Note: the PDK is modified. The flow below ran on IHP SG13G2 with a modified .lib file, in which the cells' delays, pin capacitances and power were randomly rescaled. The results are therefore not those of the original IHP SG13G2. The other PDK files (.lef, .gds, wire RC) are unchanged.

$ cat config.mk
export PLATFORM = ihp-sg13g2
export DESIGN_NAME = wb_dma_master
export DESIGN_NICKNAME = d
export VERILOG_FILES = /design/src/rtl/wb_dma_master.sv
export SDC_FILE = /design/constraint.sdc
export NUM_CORES = 1
export LEC_CHECK = 0
export BUFFER_PORTS_ARGS = -buffer_cell sg13g2_buf_2
export CAP_MARGIN = 20
export CORE_UTILIZATION = 50
export DETAILED_ROUTE_END_ITERATION = 7
export LIB_FILES = /design/modified/sg13g2_stdcell_typ_1p20V_25C.lib
export PLACE_DENSITY = 0.78
export SLEW_MARGIN = 20
export SYNTH_ARGS = -nofsm -noshare
export SYNTH_HDL_FRONTEND = slang
export SYNTH_SLANG_ARGS = --single-unit
export TNS_END_PERCENT = 1
$ cat constraint.sdc
create_clock -name wb_clk -period 1 [get_ports wb_clk]
set_clock_uncertainty 0.05 [all_clocks]
set_input_delay 0.25 -clock wb_clk [delete_from_list [all_inputs] [get_ports wb_clk]]
set_output_delay 0.25 -clock wb_clk [all_outputs]
set_load 0.02 [all_outputs]
$ cat src/rtl/wb_dma_master.sv
// Single-channel Wishbone initiator: copies len 32-bit words from src to dst,
// one read/write pair at a time, with bus-error, timeout and abort reporting.
module wb_dma_master #(
  parameter int unsigned ADDR_WIDTH     = 32,
  parameter int unsigned LEN_WIDTH      = 11,
  parameter int unsigned TIMEOUT_CYCLES = 255
) (
  input  logic                  wb_clk,
  input  logic                  rstn_i,
  input  logic                  start_i,
  input  logic [ADDR_WIDTH-1:0] src_addr_i,
  input  logic [ADDR_WIDTH-1:0] dst_addr_i,
  input  logic [LEN_WIDTH-1:0]  len_i,
  input  logic                  abort_i,
  output logic                  busy_o,
  output logic                  done_o,
  output logic                  err_o,
  output logic [1:0]            err_code_o,
  output logic [LEN_WIDTH-1:0]  words_done_o,
  output logic [ADDR_WIDTH-1:0] wb_adr_o,
  output logic [31:0]           wb_dat_o,
  input  logic [31:0]           wb_dat_i,
  output logic                  wb_we_o,
  output logic [3:0]            wb_sel_o,
  output logic                  wb_stb_o,
  output logic                  wb_cyc_o,
  input  logic                  wb_ack_i,
  input  logic                  wb_err_i
);

  localparam int unsigned TmoW = $clog2(TIMEOUT_CYCLES + 1);

  localparam logic [1:0] ErrNone  = 2'b00;
  localparam logic [1:0] ErrBus   = 2'b01;
  localparam logic [1:0] ErrTmo   = 2'b10;
  localparam logic [1:0] ErrAbort = 2'b11;

  typedef enum logic [2:0] {StIdle, StRd, StRdGap, StWr, StWrGap, StDone} state_e;

  state_e                state_q, state_d;
  logic [ADDR_WIDTH-1:0] src_q, src_d, dst_q, dst_d;
  logic [LEN_WIDTH-1:0]  len_q, len_d, words_q, words_d;
  logic [31:0]           buf_q, buf_d;
  logic [1:0]            err_code_q, err_code_d;
  logic [TmoW-1:0]       tmo_q, tmo_d;
  logic                  tmo_hit;

  assign tmo_hit = (tmo_q == TmoW'(TIMEOUT_CYCLES - 1));

  always_comb begin
    state_d    = state_q;
    src_d      = src_q;
    dst_d      = dst_q;
    len_d      = len_q;
    words_d    = words_q;
    buf_d      = buf_q;
    err_code_d = err_code_q;
    tmo_d      = tmo_q;
    unique case (state_q)
      StIdle: begin
        if (start_i) begin
          words_d    = '0;
          err_code_d = ErrNone;
          if (len_i != '0) begin
            src_d   = src_addr_i & ~ADDR_WIDTH'(3);
            dst_d   = dst_addr_i & ~ADDR_WIDTH'(3);
            len_d   = len_i;
            tmo_d   = '0;
            state_d = StRd;
          end else begin
            state_d = StDone;
          end
        end
      end
      StRd: begin
        // Error beats abort beats ack; read data is dropped on abort.
        if (wb_err_i) begin
          err_code_d = ErrBus;
          state_d    = StDone;
        end else if (abort_i) begin
          err_code_d = ErrAbort;
          state_d    = StDone;
        end else if (wb_ack_i) begin
          buf_d   = wb_dat_i;
          state_d = StRdGap;
        end else if (tmo_hit) begin
          err_code_d = ErrTmo;
          state_d    = StDone;
        end else begin
          tmo_d = tmo_q + TmoW'(1);
        end
      end
      StRdGap, StWrGap: begin
        if (abort_i) begin
          err_code_d = ErrAbort;
          state_d    = StDone;
        end else begin
          tmo_d   = '0;
          state_d = (state_q == StRdGap) ? StWr : StRd;
        end
      end
      StWr: begin
        if (wb_err_i) begin
          err_code_d = ErrBus;
          state_d    = StDone;
        end else if (wb_ack_i) begin
          // A write acked on the abort edge still counts.
          words_d = words_q + LEN_WIDTH'(1);
          src_d   = src_q + ADDR_WIDTH'(4);
          dst_d   = dst_q + ADDR_WIDTH'(4);
          if (abort_i) begin
            err_code_d = ErrAbort;
            state_d    = StDone;
          end else if (words_q + LEN_WIDTH'(1) == len_q) begin
            state_d = StDone;
          end else begin
            state_d = StWrGap;
          end
        end else if (abort_i) begin
          err_code_d = ErrAbort;
          state_d    = StDone;
        end else if (tmo_hit) begin
          err_code_d = ErrTmo;
          state_d    = StDone;
        end else begin
          tmo_d = tmo_q + TmoW'(1);
        end
      end
      StDone:  state_d = StIdle;
      default: state_d = StIdle;
    endcase
  end

  always_ff @(posedge wb_clk or negedge rstn_i) begin
    if (!rstn_i) begin
      state_q    <= StIdle;
      src_q      <= '0;
      dst_q      <= '0;
      len_q      <= '0;
      words_q    <= '0;
      buf_q      <= '0;
      err_code_q <= ErrNone;
      tmo_q      <= '0;
    end else begin
      state_q    <= state_d;
      src_q      <= src_d;
      dst_q      <= dst_d;
      len_q      <= len_d;
      words_q    <= words_d;
      buf_q      <= buf_d;
      err_code_q <= err_code_d;
      tmo_q      <= tmo_d;
    end
  end

  // Outputs decode only registered state, never the slave termination inputs.
  assign busy_o       = (state_q == StRd) || (state_q == StRdGap) ||
                        (state_q == StWr) || (state_q == StWrGap);
  assign done_o       = (state_q == StDone);
  assign err_code_o   = err_code_q;
  assign err_o        = (err_code_q != ErrNone);
  assign words_done_o = words_q;
  assign wb_cyc_o     = (state_q == StRd) || (state_q == StWr);
  assign wb_stb_o     = wb_cyc_o;
  assign wb_we_o      = (state_q == StWr);
  assign wb_sel_o     = wb_cyc_o ? 4'hF : 4'h0;
  assign wb_dat_o     = buf_q;
  assign wb_adr_o     = (state_q == StRd) ? src_q :
                        (state_q == StWr) ? dst_q : '0;

endmodule

$ cat ihp-sg13g2_excerpts/config.mk
# From ihp-sg13g2/config.mk (excerpt)
# A value set with ?= is a default, which the design's own settings replace.
export DONT_USE_CELLS += \
sg13g2_lgcp_1 \
sg13g2_sighold \
sg13g2_slgcp_1 \
sg13g2_dfrbp_2
export CORE_MARGIN ?= 17.5
export PLACE_DENSITY ?= 0.65
export MIN_ROUTING_LAYER    ?= Metal2
export MAX_ROUTING_LAYER    ?= Metal5
$ cat ihp-sg13g2_excerpts/tech.lef
# From ihp-sg13g2/lef/sg13g2_tech.lef (excerpt)
LAYER Metal1
  TYPE ROUTING ;
  DIRECTION HORIZONTAL ;
  PITCH 0.42 ;
  WIDTH 0.16 ;
END Metal1
LAYER Metal2
  TYPE ROUTING ;
  DIRECTION VERTICAL ;
  PITCH 0.48 ;
  WIDTH 0.20 ;
END Metal2
LAYER Metal3
  TYPE ROUTING ;
  DIRECTION HORIZONTAL ;
  PITCH 0.42 ;
  WIDTH 0.20 ;
END Metal3
LAYER Metal4
  TYPE ROUTING ;
  DIRECTION VERTICAL ;
  PITCH 0.48 ;
  WIDTH 0.20 ;
END Metal4
LAYER Metal5
  TYPE ROUTING ;
  DIRECTION HORIZONTAL ;
  PITCH 0.42 ;
  WIDTH 0.20 ;
END Metal5
# From ihp-sg13g2/lef/sg13g2_stdcell.lef (excerpt)
SITE CoreSite
  CLASS CORE ;
  SIZE 0.48 BY 3.78 ;
END CoreSite
$ cat ihp-sg13g2_excerpts/setRC.tcl
# From ihp-sg13g2/setRC.tcl (excerpt)
# Resistance in kohm and capacitance in pF, per um of wire. Final timing uses extracted values instead.
set_layer_rc -layer Metal2 -resistance 2.53519E-03 -capacitance 1.69121E-04
set_layer_rc -layer Metal3 -resistance 1.54329E-03 -capacitance 1.82832E-04
set_layer_rc -layer Metal4 -resistance 6.31424E-04 -capacitance 1.66454E-04
set_layer_rc -layer Metal5 -resistance 6.84051E-04 -capacitance 8.57431E-05
set_wire_rc -signal -resistance 2.07259E-03 -capacitance 1.73072E-04
set_wire_rc -clock -resistance 2.48603E-03 -capacitance 1.44812E-04
$ cat ihp-sg13g2_excerpts/modified/cells.lib
/* Modified .lib (not the original IHP SG13G2 values) */
/* Excerpt of the modified library that the flow read. Cells: for some kinds of gate, the type with
   the most total area after synthesis (run 1). It also covers part of the worst setup path after
   synthesis (run 1). Some of that path's arcs have their delay table, with only the index points
   near the path's slews and loads. Where several tables fit an arc's edges, the slowest sets its
   delay; tables that set no delay on this path are left out. The other tables are samples, cut to
   their first index points. Other cells, attributes and tables are omitted. */
/* /design/modified/sg13g2_stdcell_typ_1p20V_25C.lib (modified) */
library (sg13g2_stdcell_typ_1p20V_25C) {
  delay_model : table_lookup;
  capacitive_load_unit (1,pf);
  leakage_power_unit : "1pW";
  time_unit : "1ns";
  voltage_unit : "1V";
  nom_voltage : 1.2;
  power_lut_template (POWER_7x7ds1) {
    variable_1 : input_transition_time;
    variable_2 : total_output_net_capacitance;
  }
  lu_table_template (TIMING_DELAY_7x7ds1) {
    variable_1 : input_net_transition;
    variable_2 : total_output_net_capacitance;
  }
  power_lut_template (passive_POWER_7x1ds1) {
    variable_1 : input_transition_time;
  }
  cell (sg13g2_a21o_1) {
    area : 12.7008;
    pin (X) {
      direction : "output";
      function : "((A1*A2)+B1)";
      timing () {
        related_pin : "A2";
        timing_sense : positive_unate;
        timing_type : combinational;
        when : "!B1";
        cell_rise (TIMING_DELAY_7x7ds1) {
          index_1 ("0.0186, 0.0966, 0.174");
          index_2 ("0.001, 0.0234, 0.039");
          values ( \
            "0.0736811, 0.135092, 0.173289", \
            "0.102583, 0.164362, 0.202557", \
            "0.123689, 0.186421, 0.224679" \
          );
        }
      }
    }
    pin (A1) {
      direction : "input";
      capacitance : 0.00211971;
      rise_capacitance : 0.00211378;
      fall_capacitance : 0.00212565;
    }
    pin (A2) {
      direction : "input";
      capacitance : 0.00218973;
      rise_capacitance : 0.00222408;
      fall_capacitance : 0.00215536;
    }
    pin (B1) {
      direction : "input";
      capacitance : 0.00205267;
      rise_capacitance : 0.00210285;
      fall_capacitance : 0.0020025;
    }
  }
  cell (sg13g2_a21oi_1) {
    area : 9.072;
    cell_leakage_power : 68.6862;
    pin (Y) {
      direction : "output";
      function : "!((A1*A2)+B1)";
      internal_power () {
        related_pin : "B1";
        rise_power (POWER_7x7ds1) {
          index_1 ("0.0186, 0.0966");
          index_2 ("0.001, 0.0234");
          values ( \
            "0.00154335, 0.00185128", \
            "0.00150244, 0.00168001" \
          );
        }
      }
    }
    pin (A1) {
      direction : "input";
      capacitance : 0.00235086;
      rise_capacitance : 0.00232902;
      fall_capacitance : 0.0023727;
    }
    pin (A2) {
      direction : "input";
      capacitance : 0.0023786;
      rise_capacitance : 0.00241474;
      fall_capacitance : 0.00234246;
    }
    pin (B1) {
      direction : "input";
      capacitance : 0.00224507;
      rise_capacitance : 0.00230006;
      fall_capacitance : 0.00219008;
    }
  }
  cell (sg13g2_and2_1) {
    area : 9.072;
    cell_leakage_power : 112.84;
    pin (X) {
      direction : "output";
      function : "(A*B)";
      timing () {
        related_pin : "A";
        timing_sense : positive_unate;
        timing_type : combinational;
        cell_rise (TIMING_DELAY_7x7ds1) {
          index_1 ("0.0186, 0.0966");
          index_2 ("0.001, 0.0234, 0.039");
          values ( \
            "0.0377896, 0.0769967, 0.101907", \
            "0.0561377, 0.0958996, 0.120767" \
          );
        }
      }
    }
    pin (A) {
      direction : "input";
      capacitance : 0.00190692;
      rise_capacitance : 0.00190828;
      fall_capacitance : 0.00190556;
    }
    pin (B) {
      direction : "input";
      capacitance : 0.00190209;
      rise_capacitance : 0.00194212;
      fall_capacitance : 0.00186206;
    }
  }
  cell (sg13g2_buf_1) {
    area : 7.2576;
    cell_leakage_power : 88.2536;
    pin (X) {
      direction : "output";
      function : "A";
    }
    pin (A) {
      direction : "input";
      capacitance : 0.00183335;
      rise_capacitance : 0.00185711;
      fall_capacitance : 0.00180958;
    }
  }
  cell (sg13g2_buf_4) {
    area : 14.5152;
    pin (X) {
      direction : "output";
      function : "A";
      timing () {
        related_pin : "A";
        timing_sense : positive_unate;
        timing_type : combinational;
        cell_rise (TIMING_DELAY_7x7ds1) {
          index_1 ("0.0186, 0.0966, 0.174");
          index_2 ("0.001, 0.0936");
          values ( \
            "0.0510211, 0.10546", \
            "0.0810446, 0.136335", \
            "0.10229, 0.15936" \
          );
        }
        cell_fall (TIMING_DELAY_7x7ds1) {
          index_1 ("0.0186, 0.0966, 0.174");
          index_2 ("0.001, 0.0936");
          values ( \
            "0.0449601, 0.0911851", \
            "0.0718885, 0.11884", \
            "0.089658, 0.138111" \
          );
        }
      }
    }
    pin (A) {
      direction : "input";
      capacitance : 0.00299874;
      rise_capacitance : 0.00312595;
      fall_capacitance : 0.00287154;
    }
  }
  cell (sg13g2_dfrbpq_1) {
    area : 48.9888;
    cell_leakage_power : 433.939;
    pin (Q) {
      direction : "output";
      function : "IQ";
      timing () {
        related_pin : "CLK";
        timing_sense : non_unate;
        timing_type : rising_edge;
        cell_rise (TIMING_DELAY_7x7ds1) {
          index_1 ("0.0186, 0.0966");
          index_2 ("0.001, 0.0234");
          values ( \
            "0.132865, 0.188323", \
            "0.164801, 0.220747" \
          );
        }
      }
    }
    pin (CLK) {
      direction : "input";
      capacitance : 0.00216035;
      rise_capacitance : 0.00231609;
      fall_capacitance : 0.00197865;
      internal_power () {
        rise_power (passive_POWER_7x1ds1) {
          index_1 ("0.0186, 0.0966");
          values ( \
            "0.00872697, 0.0084218" \
          );
        }
      }
    }
    pin (D) {
      direction : "input";
      capacitance : 0.0011073;
      rise_capacitance : 0.00109943;
      fall_capacitance : 0.00111518;
    }
    pin (RESET_B) {
      direction : "input";
      capacitance : 0.00396759;
      rise_capacitance : 0.00397534;
      fall_capacitance : 0.00396114;
    }
    ff (IQ,IQN) {
      clear : "RESET_B'";
      clocked_on : "CLK";
      next_state : "D";
    }
  }
  cell (sg13g2_inv_1) {
    area : 5.4432;
    cell_leakage_power : 38.432;
    pin (Y) {
      direction : "output";
      function : "!(A)";
      timing () {
        related_pin : "A";
        timing_sense : negative_unate;
        timing_type : combinational;
        cell_rise (TIMING_DELAY_7x7ds1) {
          index_1 ("0.0186, 0.0966");
          index_2 ("0.001, 0.0234, 0.039");
          values ( \
            "0.0148066, 0.0611258, 0.0922586", \
            "0.02868, 0.0917129, 0.124086" \
          );
        }
      }
    }
    pin (A) {
      direction : "input";
      capacitance : 0.00215059;
      rise_capacitance : 0.0021894;
      fall_capacitance : 0.00211178;
    }
  }
  cell (sg13g2_mux2_1) {
    area : 18.144;
    cell_leakage_power : 209.388;
    pin (X) {
      direction : "output";
      function : "(!S*A0)+(S*A1)";
      timing () {
        related_pin : "A0";
        timing_sense : positive_unate;
        timing_type : combinational;
        cell_rise (TIMING_DELAY_7x7ds1) {
          index_1 ("0.0186, 0.0966");
          index_2 ("0.001, 0.0234, 0.039");
          values ( \
            "0.0777625, 0.147273, 0.190965", \
            "0.112718, 0.182556, 0.226343" \
          );
        }
      }
    }
    pin (A0) {
      direction : "input";
      capacitance : 0.00286397;
      rise_capacitance : 0.0029077;
      fall_capacitance : 0.00282022;
    }
    pin (A1) {
      direction : "input";
      capacitance : 0.00297115;
      rise_capacitance : 0.00301471;
      fall_capacitance : 0.00292759;
    }
    pin (S) {
      direction : "input";
      capacitance : 0.00520182;
      rise_capacitance : 0.00524949;
      fall_capacitance : 0.00515415;
    }
  }
  cell (sg13g2_nand2_1) {
    area : 7.2576;
    cell_leakage_power : 62.5591;
    pin (Y) {
      direction : "output";
      function : "!(A*B)";
    }
    pin (A) {
      direction : "input";
      capacitance : 0.00219331;
      rise_capacitance : 0.00222501;
      fall_capacitance : 0.00216161;
    }
    pin (B) {
      direction : "input";
      capacitance : 0.00226337;
      rise_capacitance : 0.00235298;
      fall_capacitance : 0.00217375;
    }
  }
  cell (sg13g2_nand4_1) {
    area : 10.8864;
    pin (Y) {
      direction : "output";
      function : "!(A*B*C*D)";
      timing () {
        related_pin : "D";
        timing_sense : negative_unate;
        timing_type : combinational;
        cell_fall (TIMING_DELAY_7x7ds1) {
          index_1 ("0.0186, 0.0966, 0.174");
          index_2 ("0.001, 0.0234");
          values ( \
            "0.0804676, 0.253063", \
            "0.10553, 0.281285", \
            "0.122705, 0.304033" \
          );
        }
      }
    }
    pin (A) {
      direction : "input";
      capacitance : 0.00218198;
      rise_capacitance : 0.00220588;
      fall_capacitance : 0.00215808;
    }
    pin (B) {
      direction : "input";
      capacitance : 0.00228786;
      rise_capacitance : 0.0023613;
      fall_capacitance : 0.0022144;
    }
    pin (C) {
      direction : "input";
      capacitance : 0.00230209;
      rise_capacitance : 0.0023852;
      fall_capacitance : 0.00221899;
    }
    pin (D) {
      direction : "input";
      capacitance : 0.0022795;
      rise_capacitance : 0.00237217;
      fall_capacitance : 0.00218684;
    }
  }
  cell (sg13g2_nor2_1) {
    area : 7.2576;
    cell_leakage_power : 74.6312;
    pin (Y) {
      direction : "output";
      function : "!(A+B)";
    }
    pin (A) {
      direction : "input";
      capacitance : 0.00246295;
      rise_capacitance : 0.00243987;
      fall_capacitance : 0.00248604;
    }
    pin (B) {
      direction : "input";
      capacitance : 0.00236444;
      rise_capacitance : 0.00242414;
      fall_capacitance : 0.00230473;
    }
  }
  cell (sg13g2_nor4_2) {
    area : 21.7728;
    pin (Y) {
      direction : "output";
      function : "!(A+B+C+D)";
      timing () {
        related_pin : "D";
        timing_sense : negative_unate;
        timing_type : combinational;
        cell_rise (TIMING_DELAY_7x7ds1) {
          index_1 ("0.0186, 0.0966");
          index_2 ("0.001, 0.0468");
          values ( \
            "0.0479447, 0.261734", \
            "0.0666336, 0.281459" \
          );
        }
      }
    }
    pin (A) {
      direction : "input";
      capacitance : 0.00466469;
      rise_capacitance : 0.0046108;
      fall_capacitance : 0.00471857;
    }
    pin (B) {
      direction : "input";
      capacitance : 0.0046309;
      rise_capacitance : 0.00461685;
      fall_capacitance : 0.00464495;
    }
    pin (C) {
      direction : "input";
      capacitance : 0.00459437;
      rise_capacitance : 0.00461712;
      fall_capacitance : 0.00457162;
    }
    pin (D) {
      direction : "input";
      capacitance : 0.00448252;
      rise_capacitance : 0.00463213;
      fall_capacitance : 0.0043329;
    }
  }
  cell (sg13g2_o21ai_1) {
    area : 9.072;
    cell_leakage_power : 105.111;
    pin (Y) {
      direction : "output";
      function : "!((A1+A2)*B1)";
      timing () {
        related_pin : "A1";
        timing_sense : negative_unate;
        timing_type : combinational;
        cell_rise (TIMING_DELAY_7x7ds1) {
          index_1 ("0.0186, 0.0966, 0.174");
          index_2 ("0.001, 0.0234, 0.039");
          values ( \
            "0.0601573, 0.201264, 0.297886", \
            "0.0858135, 0.230429, 0.327305", \
            "0.102496, 0.255389, 0.352619" \
          );
        }
      }
      internal_power () {
        related_pin : "B1";
        rise_power (POWER_7x7ds1) {
          index_1 ("0.0186, 0.0966");
          index_2 ("0.001, 0.0234, 0.039");
          values ( \
            "0.00148448, 0.00193465, 0.00192797", \
            "0.00135005, 0.00172776, 0.00176192" \
          );
        }
      }
    }
    pin (A1) {
      direction : "input";
      capacitance : 0.00266352;
      rise_capacitance : 0.0027367;
      fall_capacitance : 0.00259035;
    }
    pin (A2) {
      direction : "input";
      capacitance : 0.00263907;
      rise_capacitance : 0.00278676;
      fall_capacitance : 0.00249139;
    }
    pin (B1) {
      direction : "input";
      capacitance : 0.00253561;
      rise_capacitance : 0.0026067;
      fall_capacitance : 0.00246452;
    }
  }
  cell (sg13g2_or2_1) {
    area : 9.072;
    cell_leakage_power : 99.9586;
    pin (X) {
      direction : "output";
      function : "(A+B)";
      timing () {
        related_pin : "A";
        timing_sense : positive_unate;
        timing_type : combinational;
        cell_rise (TIMING_DELAY_7x7ds1) {
          index_1 ("0.0186, 0.0966, 0.174");
          index_2 ("0.001, 0.0234");
          values ( \
            "0.055803, 0.121118", \
            "0.0925951, 0.158428", \
            "0.116322, 0.183015" \
          );
        }
      }
    }
    pin (A) {
      direction : "input";
      capacitance : 0.00278969;
      rise_capacitance : 0.00277901;
      fall_capacitance : 0.00280035;
    }
    pin (B) {
      direction : "input";
      capacitance : 0.00259575;
      rise_capacitance : 0.00265432;
      fall_capacitance : 0.00253716;
    }
  }
  cell (sg13g2_tielo) {
    area : 7.2576;
    cell_leakage_power : 39.3366;
    pin (L_LO) {
      direction : "output";
      function : "0";
    }
  }
  cell (sg13g2_xnor2_1) {
    area : 14.5152;
    cell_leakage_power : 114.913;
    pin (Y) {
      direction : "output";
      function : "!(A^B)";
      timing () {
        related_pin : "A";
        timing_sense : non_unate;
        timing_type : combinational;
        cell_rise (TIMING_DELAY_7x7ds1) {
          index_1 ("0.0186, 0.0966, 0.174");
          index_2 ("0.001, 0.0234, 0.039");
          values ( \
            "0.0326377, 0.111849, 0.165808", \
            "0.0491627, 0.13115, 0.185327", \
            "0.0594283, 0.14782, 0.202466" \
          );
        }
      }
    }
    pin (A) {
      direction : "input";
      capacitance : 0.00500339;
      rise_capacitance : 0.00503293;
      fall_capacitance : 0.00497385;
    }
    pin (B) {
      direction : "input";
      capacitance : 0.0045286;
      rise_capacitance : 0.00454755;
      fall_capacitance : 0.00450964;
    }
  }
}
# results with the modified .lib
# The excerpt's cells in the synthesized netlist (run 1)

Instances and area:

| cell                          | number | total area (sq um) |
|---|---|---|
| dfrbpq_1                      | 127    | 6221.6 |
| o21ai_1                       | 114    | 1034.2 |
| a21oi_1                       | 106    | 961.6 |
| mux2_1                        | 43     | 780.2 |
| nand2_1                       | 101    | 733.0 |
| buf_1                         | 75     | 544.3 |
| nor2_1                        | 60     | 435.5 |
| nand4_1                       | 28     | 304.8 |
| a21o_1                        | 21     | 266.7 |
| inv_1                         | 35     | 190.5 |
| and2_1                        | 19     | 172.4 |
| xnor2_1                       | 8      | 116.1 |
| nor4_2                        | 5      | 108.9 |
| buf_4                         | 4      | 58.1 |
| or2_1                         | 6      | 54.4 |
| tielo                         | 1      | 7.3 |
| types not in the excerpt (21) | 196    | 2114.6 |
| total                         | 949    | 14104.1 |

# Worst setup path after synthesis (run 1), arc by arc

Ideal clock, no wire load.

Kind: register to register
Clock arrival at the launching flip-flop: 0.0000 ns

Arcs:

| cell     | timing arc | transitions  | input slew (ns) | output load (pF) | cell delay (ns) |
|---|---|---|---|---|---|
| dfrbpq_1 | CLK -> Q   | rise -> rise | 0.0000          | 0.0070           | 0.1402 |
| buf_8    | A -> X     | rise -> rise | 0.0343          | 0.0198           | 0.0510 |
| nand4_1  | D -> Y     | rise -> fall | 0.0174          | 0.0021           | 0.0884 |
| buf_2    | A -> X     | fall -> fall | 0.0635          | 0.0119           | 0.0696 |
| nor4_2   | B -> Y     | fall -> rise | 0.0236          | 0.0031           | 0.0930 |
| buf_4    | A -> X     | rise -> rise | 0.0734          | 0.0226           | 0.0850 |
| nand4_1  | D -> Y     | rise -> fall | 0.0300          | 0.0029           | 0.0986 |
| buf_4    | A -> X     | fall -> fall | 0.0726          | 0.0278           | 0.0771 |
| nor4_2   | D -> Y     | fall -> rise | 0.0269          | 0.0050           | 0.0687 |
| a21o_1   | A2 -> X    | rise -> rise | 0.0814          | 0.0025           | 0.1010 |
| a22oi_1  | B1 -> Y    | rise -> fall | 0.0237          | 0.0011           | 0.0361 |

Arrival time: 0.9087 ns
Data required time: 0.8441 ns
Setup slack: -0.0646 ns

# results with the modified .lib
==> results.sh, run 1 <==
export IMPL_cts_buffers=49
export IMPL_nNetsFinal=1446
export IMPL_synth_avg_cell_area_um2=14.9
export IMPL_pwr_share_seq=0.335
export IMPL_yosys_warnings=1
export IMPL_cts_root_buf="buf_8"
export IMPL_antenna_cells=0
export IMPL_combinationalPowerShare=0.378
export IMPL_antenna_found_initial=0
export IMPL_fin_crit_ns=1.11
export IMPL_post_route_period_util=1.11
export IMPL_violations="max-fanout violations, negative setup slack"
export IMPL_crit_type="reg2reg"
export IMPL_synth_area_um2=14100
export IMPL_ir_drop_v=0.0221
export IMPL_coreArea_um2=27900
export IMPL_tapcell_inserted=0
export IMPL_p_sw_mw=7.08
export IMPL_critical_path_cell_chain="nand4_1, buf_2, nor4_2, buf_2, nand4_1, buf_2, buf_8, or3_1, o21ai_1, a21oi_1"
export IMPL_multi_input_area_um2=7020
export IMPL_synth_top_cell_area_share=0.441
export IMPL_wl_mm=36.1
export IMPL_grt_usage=0.115
export IMPL_cts_sinks=127
export IMPL_clk_pin_slew_ns=0.02
export IMPL_wl_per_cell_um=27.1
export IMPL_end_kind="flop"
export IMPL_row_count=44
export IMPL_drive_gt1_frac=0.321
export IMPL_r2r_end="dst_q[26]$_DFFE_PN0P_"
export IMPL_synthDistinctLibCells=37
export IMPL_fin_setup_tns_ns=-3.50
export IMPL_h_tree_depth=5
export IMPL_cpMostUsedCell="buf_2"
export IMPL_hold_viol=0
export IMPL_syn2layout_area_growth_pct=38.9
export IMPL_p_leak_nw=507
export IMPL_slew_viol_final=0
export IMPL_start_util=0.506
export IMPL_postSynthCellCount=949
export IMPL_drcViolationCount=0
export IMPL_max_stage_delay_ns=0.15
export IMPL_worst_pin_slew_ns=0.200
export IMPL_die_y_um=203
export IMPL_fin_ws_ns=-0.111
export IMPL_hp_class="in2reg"
export IMPL_p_int_mw=18.4
export IMPL_p_per_area_nw_per_um2=1300
export IMPL_reg2reg_depth=10
export IMPL_cts_tree="built"
export IMPL_grt_pass1_wl_mm=55.3
export IMPL_rr_startpoint="dst_q[5]$_DFFE_PN0P_"
export IMPL_detail_route_antenna_nets=0
export IMPL_maxCapViolCount=0
export IMPL_power_mw=25.5
export IMPL_critPathLaunch="dst_q[5]$_DFFE_PN0P_"
export IMPL_r2r_setup_slack_ns=-0.11
export IMPL_cp_data_arrival_time_ns=1.18
export IMPL_ys_ff_latch=127
export IMPL_max_freq_ghz=0.900
export IMPL_clk_path_buf_depth=3
export IMPL_grt_pass1_vias=8233
export IMPL_ioPinCount=200
export IMPL_netlist_top_cells_area="dfrbpq_1 (44%), o21ai_1 (7.3%), a21oi_1 (6.8%)"
export IMPL_grt_start_max_net_pins=17
export IMPL_grt_setup_unrepaired="yes"
export IMPL_grt_overflow=0
export IMPL_drt_pass1_iter_count=4
export IMPL_synth_top_area_cell="dfrbpq_1"
export IMPL_drt_iter0_drc=553
export IMPL_seqCellArea_um2=6230
export IMPL_dp_worst_setup_slack_ns=-0.148
export IMPL_die_w_um=203
export IMPL_crit_required_ns=1.07
export IMPL_cp_start_kind="flop"
export IMPL_critPathMaxFanout=8
export IMPL_power_frac_clock=0.286
export IMPL_num_vias=8267
export IMPL_slew_headroom=0.920
export IMPL_nFillCells=1282
export IMPL_setup_violations=69
export IMPL_viasPerCell=6.21
export IMPL_status="finished with violations"
export IMPL_clock_latency_ns=0.23
export IMPL_gp_congestion=0.565
export IMPL_hpwl_mm=26.8
export IMPL_crit_end="dst_q[26]$_DFFE_PN0P_"
export IMPL_io_buffers=193
export IMPL_drv_fanout=1
export IMPL_fp_dieArea_um2=41200
export IMPL_swShare=0.278
export IMPL_slowest_stage="dfrbpq_1"
export IMPL_yosysSeqAreaShare=0.441
-- placed cells by master (no fill, tap or decap), types with 12 or more instances in the layout --
cell,count
nor2_1,55
buf_2,224
a21oi_2,36
and2_1,18
inv_1,35
dfrbpq_1,123
nand2_1,78
a21oi_1,73
o21ai_1,114
buf_1,161
nand3_1,40
a22oi_1,27
buf_4,13
mux2_1,43
nand2_2,23
nand4_1,28
buf_8,75
nand2b_1,12
buf_16,21
nor3_1,16
a21o_1,21
-- worst min path at each step --
stage                                     start               endpoint  slack [ns]  depth (start not counted)
after floorplan           src_q[20]$_DFFE_PN0P_  src_q[20]$_DFFE_PN0P_        0.16                          2
after global placement    dst_q[24]$_DFFE_PN0P_  dst_q[24]$_DFFE_PN0P_        0.18                          2
after detailed placement  dst_q[24]$_DFFE_PN0P_  dst_q[24]$_DFFE_PN0P_        0.18                          2
after CTS                        dst_addr_i[29]  dst_q[29]$_DFFE_PN0P_        0.09                          3
after global routing             dst_addr_i[29]  dst_q[29]$_DFFE_PN0P_        0.09                          3
final                            dst_addr_i[29]  dst_q[29]$_DFFE_PN0P_        0.11                          3
-- cell type report --
cell class	count	share of cell area
Clock buffer	49	0.0768
Timing Repair Buffer	445	0.235
Sequential cell	127	0.318
Clock inverter	1	0.000278
Inverter	37	0.0109
Multi-Input combinational cell	671	0.358
Tie cell	2	0.000741
-- through the flow --
stage                     cells  hold slack, ns  utilization  instance area [um^2]
after floorplan             950           0.165            -                 14100
final                      1332           0.110        0.703                 19600
after global placement     1276           0.184        0.601                 16700
after detailed placement   1276           0.183        0.601                 16700
after CTS                  1332          0.0936        0.690                 19200
after global routing       1332          0.0922        0.703                 19600
-- routing by layer --
| layer | GRT usage | routed length (um) |
|---|---|---|
| Metal5 | 0 | 0 |
| Metal4 | 0.000433 | 1710 |
| Metal3 | 0.174 | 15400 |
| Metal2 | 0.299 | 19000 |
-- flip-flops by register name (all words and copies together) (netlist names) --
signal / flops
dst_q: 30
tmo_q: 8
err_code_o: 2
len_q: 11
words_done_o: 11
state_q: 3
wb_dat_o: 32
src_q: 30
-- cell families (layout without fill, tap and decap cells) --
logic type,Yosys count,in the layout,share of synthesized area
buffers and inverters,150,532,0.0858
AO/OA/AOI/OAI,274,274,0.187
XOR/XNOR,11,11,0.0113
other,1,2,0.000515
AND/OR/NAND/NOR,343,343,0.219
flip-flops,127,127,0.441
multiplexers,43,43,0.0553
-- timing repair --
action | CTS | global route
hold buffers | 0 | 0
pin swaps | 28 | 26
cloned | 0 | 0
gates resized for setup | 135 | 58
setup endpoints to repair | 119 | 138
endpoints found under the hold margin | 0 | 0
setup buffers | 6 | 0
-- Yosys cell counts (all sizes together) --
cell / number
xor2: 3
nand2b: 13
and4: 7
or2: 6
dfrbpq: 127
a21oi: 109
nor2: 61
a21o: 21
nand3b: 1
or3: 3
xnor2: 8
tielo: 1
or4: 1
nor2b: 10
nand2: 101
a22oi: 27
nand4: 28
nor4: 16
inv: 37
mux2: 43
buf: 113
and3: 10
nand3: 40
o21ai: 114
nor3: 27
and2: 19
a221oi: 3
-- worst max-delay path: cells and delay by family, from the launching register on --
kind                   cells  cell delay, ns
AND/OR/NAND/NOR            4            0.40
flip-flops                 1            0.15
buffers and inverters      4            0.30
AO/OA/AOI/OAI              2            0.11
-- power by group through the flow --
| stage | combinational (mW) | sequential [mW] | clock, mW |
|---|---|---|---|
| 6_report | 9.65 | 8.55 | 7.30 |
| 5_1_grt | 10.4 | 8.72 | 7.59 |
| 4_1_cts | 9.01 | 8.51 | 7.32 |
| 3_5_place_dp | 7.33 | 8.51 | 0 |
| 3_3_place_gp | 7.20 | 8.42 | 0 |
| 2_1_floorplan | 4.09 | 8.70 | 0 |
No activity file was read; power rests on OpenSTA's default activity.
==> run 2: changes to the inputs <==
--- a/config.mk
+++ b/config.mk
@@ -7,10 +7,9 @@
 export LEC_CHECK = 0
 export BUFFER_PORTS_ARGS = -buffer_cell sg13g2_buf_2
 export CAP_MARGIN = 20
-export CORE_UTILIZATION = 50
+export CORE_UTILIZATION = 35
 export DETAILED_ROUTE_END_ITERATION = 7
 export LIB_FILES = /design/modified/sg13g2_stdcell_typ_1p20V_25C.lib
-export PLACE_DENSITY = 0.78
 export SLEW_MARGIN = 20
 export SYNTH_ARGS = -nofsm -noshare
 export SYNTH_HDL_FRONTEND = slang
# results with the modified .lib
==> results.sh, run 2 (same netlist as run 1, synthesis figures left out) <==
export IMPL_status="finished with violations"
export IMPL_violations="max-fanout violations, negative setup slack"
export IMPL_dp_worst_setup_slack_ns=-0.217
export IMPL_grt_pass1_wl_mm=56.0
export IMPL_slew_viol_final=0
export IMPL_p_per_area_nw_per_um2=1290
export IMPL_crit_end="wb_adr_o[10]"
export IMPL_drv_fanout=1
export IMPL_slew_headroom=0.925
export IMPL_grt_usage=0.0863
export IMPL_cts_tree="built"
export IMPL_maxCapViolCount=0
export IMPL_final_cell_mix="buf_2 (234), buf_1 (171), dfrbpq_1 (124)"
export IMPL_worst_pin_slew_ns=0.189
export IMPL_fin_crit_ns=1.17
export IMPL_hpwl_mm=29.2
export IMPL_clk_pin_slew_ns=0.02
export IMPL_max_stage_delay_ns=0.15
export IMPL_setup_violations=89
export IMPL_num_vias=8016
export IMPL_postLayoutCellArea_um2=19600
export IMPL_r2r_end="src_q[23]$_DFFE_PN0P_"
export IMPL_reg2reg_depth=9
export IMPL_antenna_cells=0
export IMPL_stdcell_count=1352
export IMPL_tapcell_inserted=0
export IMPL_largest_reg_flops=32
export IMPL_slowest_stage="dfrbpq_2"
export IMPL_die_y_um=236
export IMPL_cp_start_kind="flop"
export IMPL_critical_path_cell_chain="buf_2, nand2b_1, buf_2, buf_8, buf_16, a21oi_1, buf_2"
export IMPL_cts_buffers=49
export IMPL_post_route_period_util=1.17
export IMPL_p_leak_nw=973
export IMPL_clk_path_buf_depth=3
export IMPL_wl_per_cell_um=27.7
export IMPL_fin_ws_ns=-0.169
export IMPL_grt_overflow=0
export IMPL_cp_data_arrival_time_ns=0.87
export IMPL_drcViolationCount=0
export IMPL_hold_viol=0
export IMPL_cp_top_family="buffers and inverters"
export IMPL_dp_cells=1298
export IMPL_critPathMaxFanout=7
export IMPL_detail_route_antenna_nets=0
export IMPL_hp_class="in2reg"
export IMPL_grt_setup_unrepaired="yes"
export IMPL_grt_pass1_vias=8305
export IMPL_ir_drop_v=0.0256
export IMPL_die_w_um=236
export IMPL_clock_latency_ns=0.23
export IMPL_end_kind="output port"
export IMPL_critPathLaunch="state_q[0]$_DFFE_PN0P_"
export IMPL_drt_iter0_drc=356
export IMPL_cpMostUsedCell="buf_2"
export IMPL_syn2layout_area_growth_pct=38.7
export IMPL_final_common_cell="buf_2"
export IMPL_io_buffers=193
export IMPL_drt_pass1_iter_count=4
export IMPL_max_freq_ghz=0.855
export IMPL_ioPinCount=200
export IMPL_viasPerCell=5.93
export IMPL_start_util=0.359
export IMPL_coreArea_um2=39300
export IMPL_fin_setup_tns_ns=-6.70
export IMPL_crit_required_ns=0.70
export IMPL_drive_gt1_frac=0.309
export IMPL_fin_util=0.497
export IMPL_fp_dieArea_um2=55600
export IMPL_h_tree_depth=5
export IMPL_rr_startpoint="src_q[2]$_DFFE_PN0P_"
export IMPL_path_depth=7
export IMPL_path_buf_inv=5
export IMPL_cts_root_buf="buf_8"
export IMPL_cts_hold_buf=0
export IMPL_gp_congestion=0.547
export IMPL_r2r_setup_slack_ns=-0.10
export IMPL_grt_start_max_net_pins=17
export IMPL_antenna_found_initial=0
export IMPL_nNetsFinal=1466
export IMPL_cts_sinks=127
export IMPL_wl_mm=37.4
export IMPL_crit_type="reg2out"
export IMPL_row_count=52
export IMPL_placed_area_um2=16900
run 2: cell type report:
cell class | instances | area, um^2
Sequential cell | 127 | 6230
Timing Repair Buffer | 465 | 4650
Fill cell | 2327 | 19800
Inverter | 37 | 210
Clock buffer | 49 | 1500
Tie cell | 2 | 14.5
Clock inverter | 1 | 5.44
Multi-Input combinational cell | 671 | 6950
run 2: worst min-delay path by stage:
stage                     cells past startpoint             startpoint                     to
after floorplan                               2  src_q[20]$_DFFE_PN0P_  src_q[20]$_DFFE_PN0P_
after global placement                        2  src_q[20]$_DFFE_PN0P_  src_q[20]$_DFFE_PN0P_
after detailed placement                      2  src_q[20]$_DFFE_PN0P_  src_q[20]$_DFFE_PN0P_
after CTS                                     3         src_addr_i[27]  src_q[27]$_DFFE_PN0P_
after global routing                          3         src_addr_i[27]  src_q[27]$_DFFE_PN0P_
final                                         3         src_addr_i[27]  src_q[27]$_DFFE_PN0P_
run 2: per-layer routing:
layer | wire length [um] | track usage | up-vias
Metal1 | - | - | 4195
Metal2 | 19800 | 0.208 | 3644
Metal3 | 16700 | 0.143 | 172
Metal4 | 872 | 0 | 5
Metal5 | 29 | 0 | -
run 2: timing repair:
item,4_1_cts,5_1_grt
pin swaps,40,15
resized for setup,103,66
endpoints found under the setup margin,148,157
setup buffers,4,0
run 2: stage by stage:
step           power [mW]  hold slack, ns
6_report             25.2           0.109
3_5_place_dp         16.1           0.184
4_1_cts              24.7          0.0957
2_1_floorplan        12.8           0.165
5_1_grt              26.5           0.102
3_3_place_gp         15.9           0.180
run 2: worst min-delay path: cells and delay by family:
family                 cells  cell delay, ns
buffers and inverters      1            0.04
and+or+nand+nor            2            0.07
run 2: power breakdown:
| part | total [mW] | internal (mW) | switching [mW] |
|---|---|---|---|
| sequential | 8.47 | 7.71 | 0.763 |
| combinational | 9.37 | 4.84 | 4.53 |
| clock | 7.32 | 5.66 | 1.67 |
==> run 3: changes to the inputs <==
==> constraint.sdc (replaced) <==
create_clock -name wb_clk -period 1.2 [get_ports wb_clk]
set_clock_uncertainty 0.05 [all_clocks]
set_input_delay 0.3 -clock wb_clk [delete_from_list [all_inputs] [get_ports wb_clk]]
set_output_delay 0.3 -clock wb_clk [all_outputs]
set_load 0.02 [all_outputs]
# results with the modified .lib
==> results.sh, run 3 (same netlist as run 1, synthesis figures left out) <==
export IMPL_placed_area_um2=16200
export IMPL_drt_pass1_iter_count=4
export IMPL_syn2layout_area_growth_pct=31.3
export IMPL_gp_congestion=0.515
export IMPL_dp_worst_setup_slack_ns=-0.0431
export IMPL_final_cell_mix="buf_2 (211), buf_1 (140), dfrbpq_1 (121)"
export IMPL_r2r_setup_slack_ns=0.08
export IMPL_cp_data_arrival_time_ns=0.82
export IMPL_path_buf_inv=4
export IMPL_hpwl_mm=28.2
export IMPL_crit_type="reg2out"
export IMPL_rr_startpoint="src_q[5]$_DFFE_PN0P_"
export IMPL_slew_headroom=0.914
export IMPL_drt_iter0_drc=412
export IMPL_hold_viol=0
export IMPL_wl_per_cell_um=28.3
export IMPL_reg2reg_depth=9
export IMPL_setup_violations=0
export IMPL_cts_tree="built"
export IMPL_fin_util=0.471
export IMPL_cts_root_buf="buf_8"
export IMPL_clk_pin_slew_ns=0.02
export IMPL_worst_pin_slew_ns=0.216
export IMPL_max_freq_ghz=0.855
export IMPL_wl_metal3_mm=16.0
export IMPL_top_layer_used="Metal4"
export IMPL_h_tree_depth=5
export IMPL_r2r_end="src_q[31]$_DFFE_PN0P_"
export IMPL_end_kind="output port"
export IMPL_postLayoutCellArea_um2=18500
export IMPL_final_common_cell="buf_2"
export IMPL_hp_start="src_addr_i[30]"
export IMPL_hp_class="in2reg"
export IMPL_drive_gt1_frac=0.281
export IMPL_die_w_um=236
export IMPL_antenna_cells=0
export IMPL_grt_usage=0.0840
export IMPL_grt_start_max_net_pins=17
export IMPL_cts_buffers=49
export IMPL_critPathMaxFanout=8
export IMPL_largest_reg_flops=32
export IMPL_clock_latency_ns=0.23
export IMPL_grt_pass1_wl_mm=54.0
export IMPL_hold_depth=3
export IMPL_drt_metal2_wl_mm=18.8
export IMPL_cts_sinks=127
export IMPL_tapcell_inserted=0
export IMPL_detail_route_antenna_nets=0
export IMPL_io_buffers=193
export IMPL_ir_drop_v=0.0166
export IMPL_grt_setup_unrepaired="yes"
export IMPL_fin_ws_ns=0.0307
export IMPL_hold_path_end="src_q[30]$_DFFE_PN0P_"
export IMPL_cp_top_family="buffers and inverters"
export IMPL_viasPerCell=6.17
export IMPL_post_route_period_util=0.974
export IMPL_drcViolationCount=0
export IMPL_violations="max-fanout violations"
export IMPL_path_depth=6
export IMPL_routed_wl_metal4_mm=1.14
export IMPL_grt_overflow=0
export IMPL_status="finished with violations"
export IMPL_p_per_area_nw_per_um2=1100
export IMPL_row_count=52
export IMPL_start_util=0.359
export IMPL_max_stage_delay_ns=0.16
export IMPL_antenna_found_initial=0
export IMPL_crit_required_ns=0.85
export IMPL_nNetsFinal=1384
export IMPL_maxCapViolCount=0
export IMPL_cts_hold_buf=0
export IMPL_nFillCells=2346
export IMPL_coreArea_um2=39300
export IMPL_drv_fanout=1
export IMPL_die_y_um=236
export IMPL_grt_pass1_vias=7925
export IMPL_slew_viol_final=0
export IMPL_p_leak_nw=1010
export IMPL_num_vias=7831
export IMPL_fp_dieArea_um2=55600
export IMPL_power_mw=20.4
export IMPL_cp_start_kind="flop"
export IMPL_critical_path_cell_chain="nand2b_2, buf_8, buf_16, buf_16, a21oi_2, buf_8"
export IMPL_ioPinCount=200
export IMPL_fin_crit_ns=1.17
export IMPL_clk_path_buf_depth=3
export IMPL_wl_mm=36.0
export IMPL_slowest_stage="dfrbpq_2"
run 3: cell count changes in the layout (fill, tap and decap cells not counted), sizes merged:
| cell | before | now |
|---|---|---|
| buf | 514 | 432 |
run 3: worst max-delay path by stage:
stage / startpoint / to / slack (ns)
after global placement: len_i[3] / dst_q[14]$_DFFE_PN0P_ / -0.02
after CTS: state_q[2]$_DFFE_PN0P_ / wb_adr_o[17] / -0.03
after floorplan: dst_q[2]$_DFFE_PN0P_ / dst_q[31]$_DFFE_PN0P_ / 0.14
after detailed placement: len_i[3] / src_q[6]$_DFFE_PN0P_ / -0.04
final: state_q[2]$_DFFE_PN0P_ / wb_adr_o[6] / 0.03
after global routing: state_q[1]$_DFFE_PN0P_ / wb_adr_o[21] / -0.04
run 3: worst register-to-register path: cells and delay by family, from the launching register on:
| kind | cells | stage delay (ns) |
|---|---|---|
| AND/OR/NAND/NOR | 3 | 0.36 |
| flip-flops | 1 | 0.16 |
| buffers and inverters | 4 | 0.31 |
| AO/OA/AOI/OAI | 2 | 0.15 |
run 3: metal layers:
layer | GRT usage | vias up
Metal2 | 0.205 | 3591
Metal3 | 0.136 | 206
Metal5 | 0 | -
Metal4 | 0.00149 | 0
Metal1 | - | 4034
run 3: final cells by class:
| type | instances | area [um^2] | area share |
|---|---|---|---|
| multi-input combinational | 671 | 6870 | 0.371 |
| sequential | 127 | 6230 | 0.337 |
| timing repair buffer | 383 | 3680 | 0.199 |
| clock buffer | 49 | 1500 | 0.0812 |
| inverter | 37 | 212 | 0.0115 |
| tie | 2 | 14.5 | 0.000784 |
| clock inverter | 1 | 5.44 | 0.000294 |
run 3: power breakdown:
part | total, mW | switching, mW | internal [mW]
clock | 6.12 | 1.41 | 4.71
combinational | 6.97 | 3.48 | 3.49
sequential | 7.26 | 0.827 | 6.44
total | 20.4 | 5.72 | 14.6
run 3: per-stage QoR:
step | std cells | hold slack, ns | TNS [ns]
6_report | 1270 | 0.152 | 0
3_5_place_dp | 1209 | 0.178 | -0.379
3_3_place_gp | 1209 | 0.176 | -0.202
2_1_floorplan | 950 | 0.165 | 0
4_1_cts | 1261 | 0.132 | -0.230
5_1_grt | 1270 | 0.145 | -0.486
run 3: repair_timing:
action,in CTS,in global routing
setup buffers,2,9
pin swaps,0,17
setup endpoints to repair,31,65
gates resized for setup,29,83
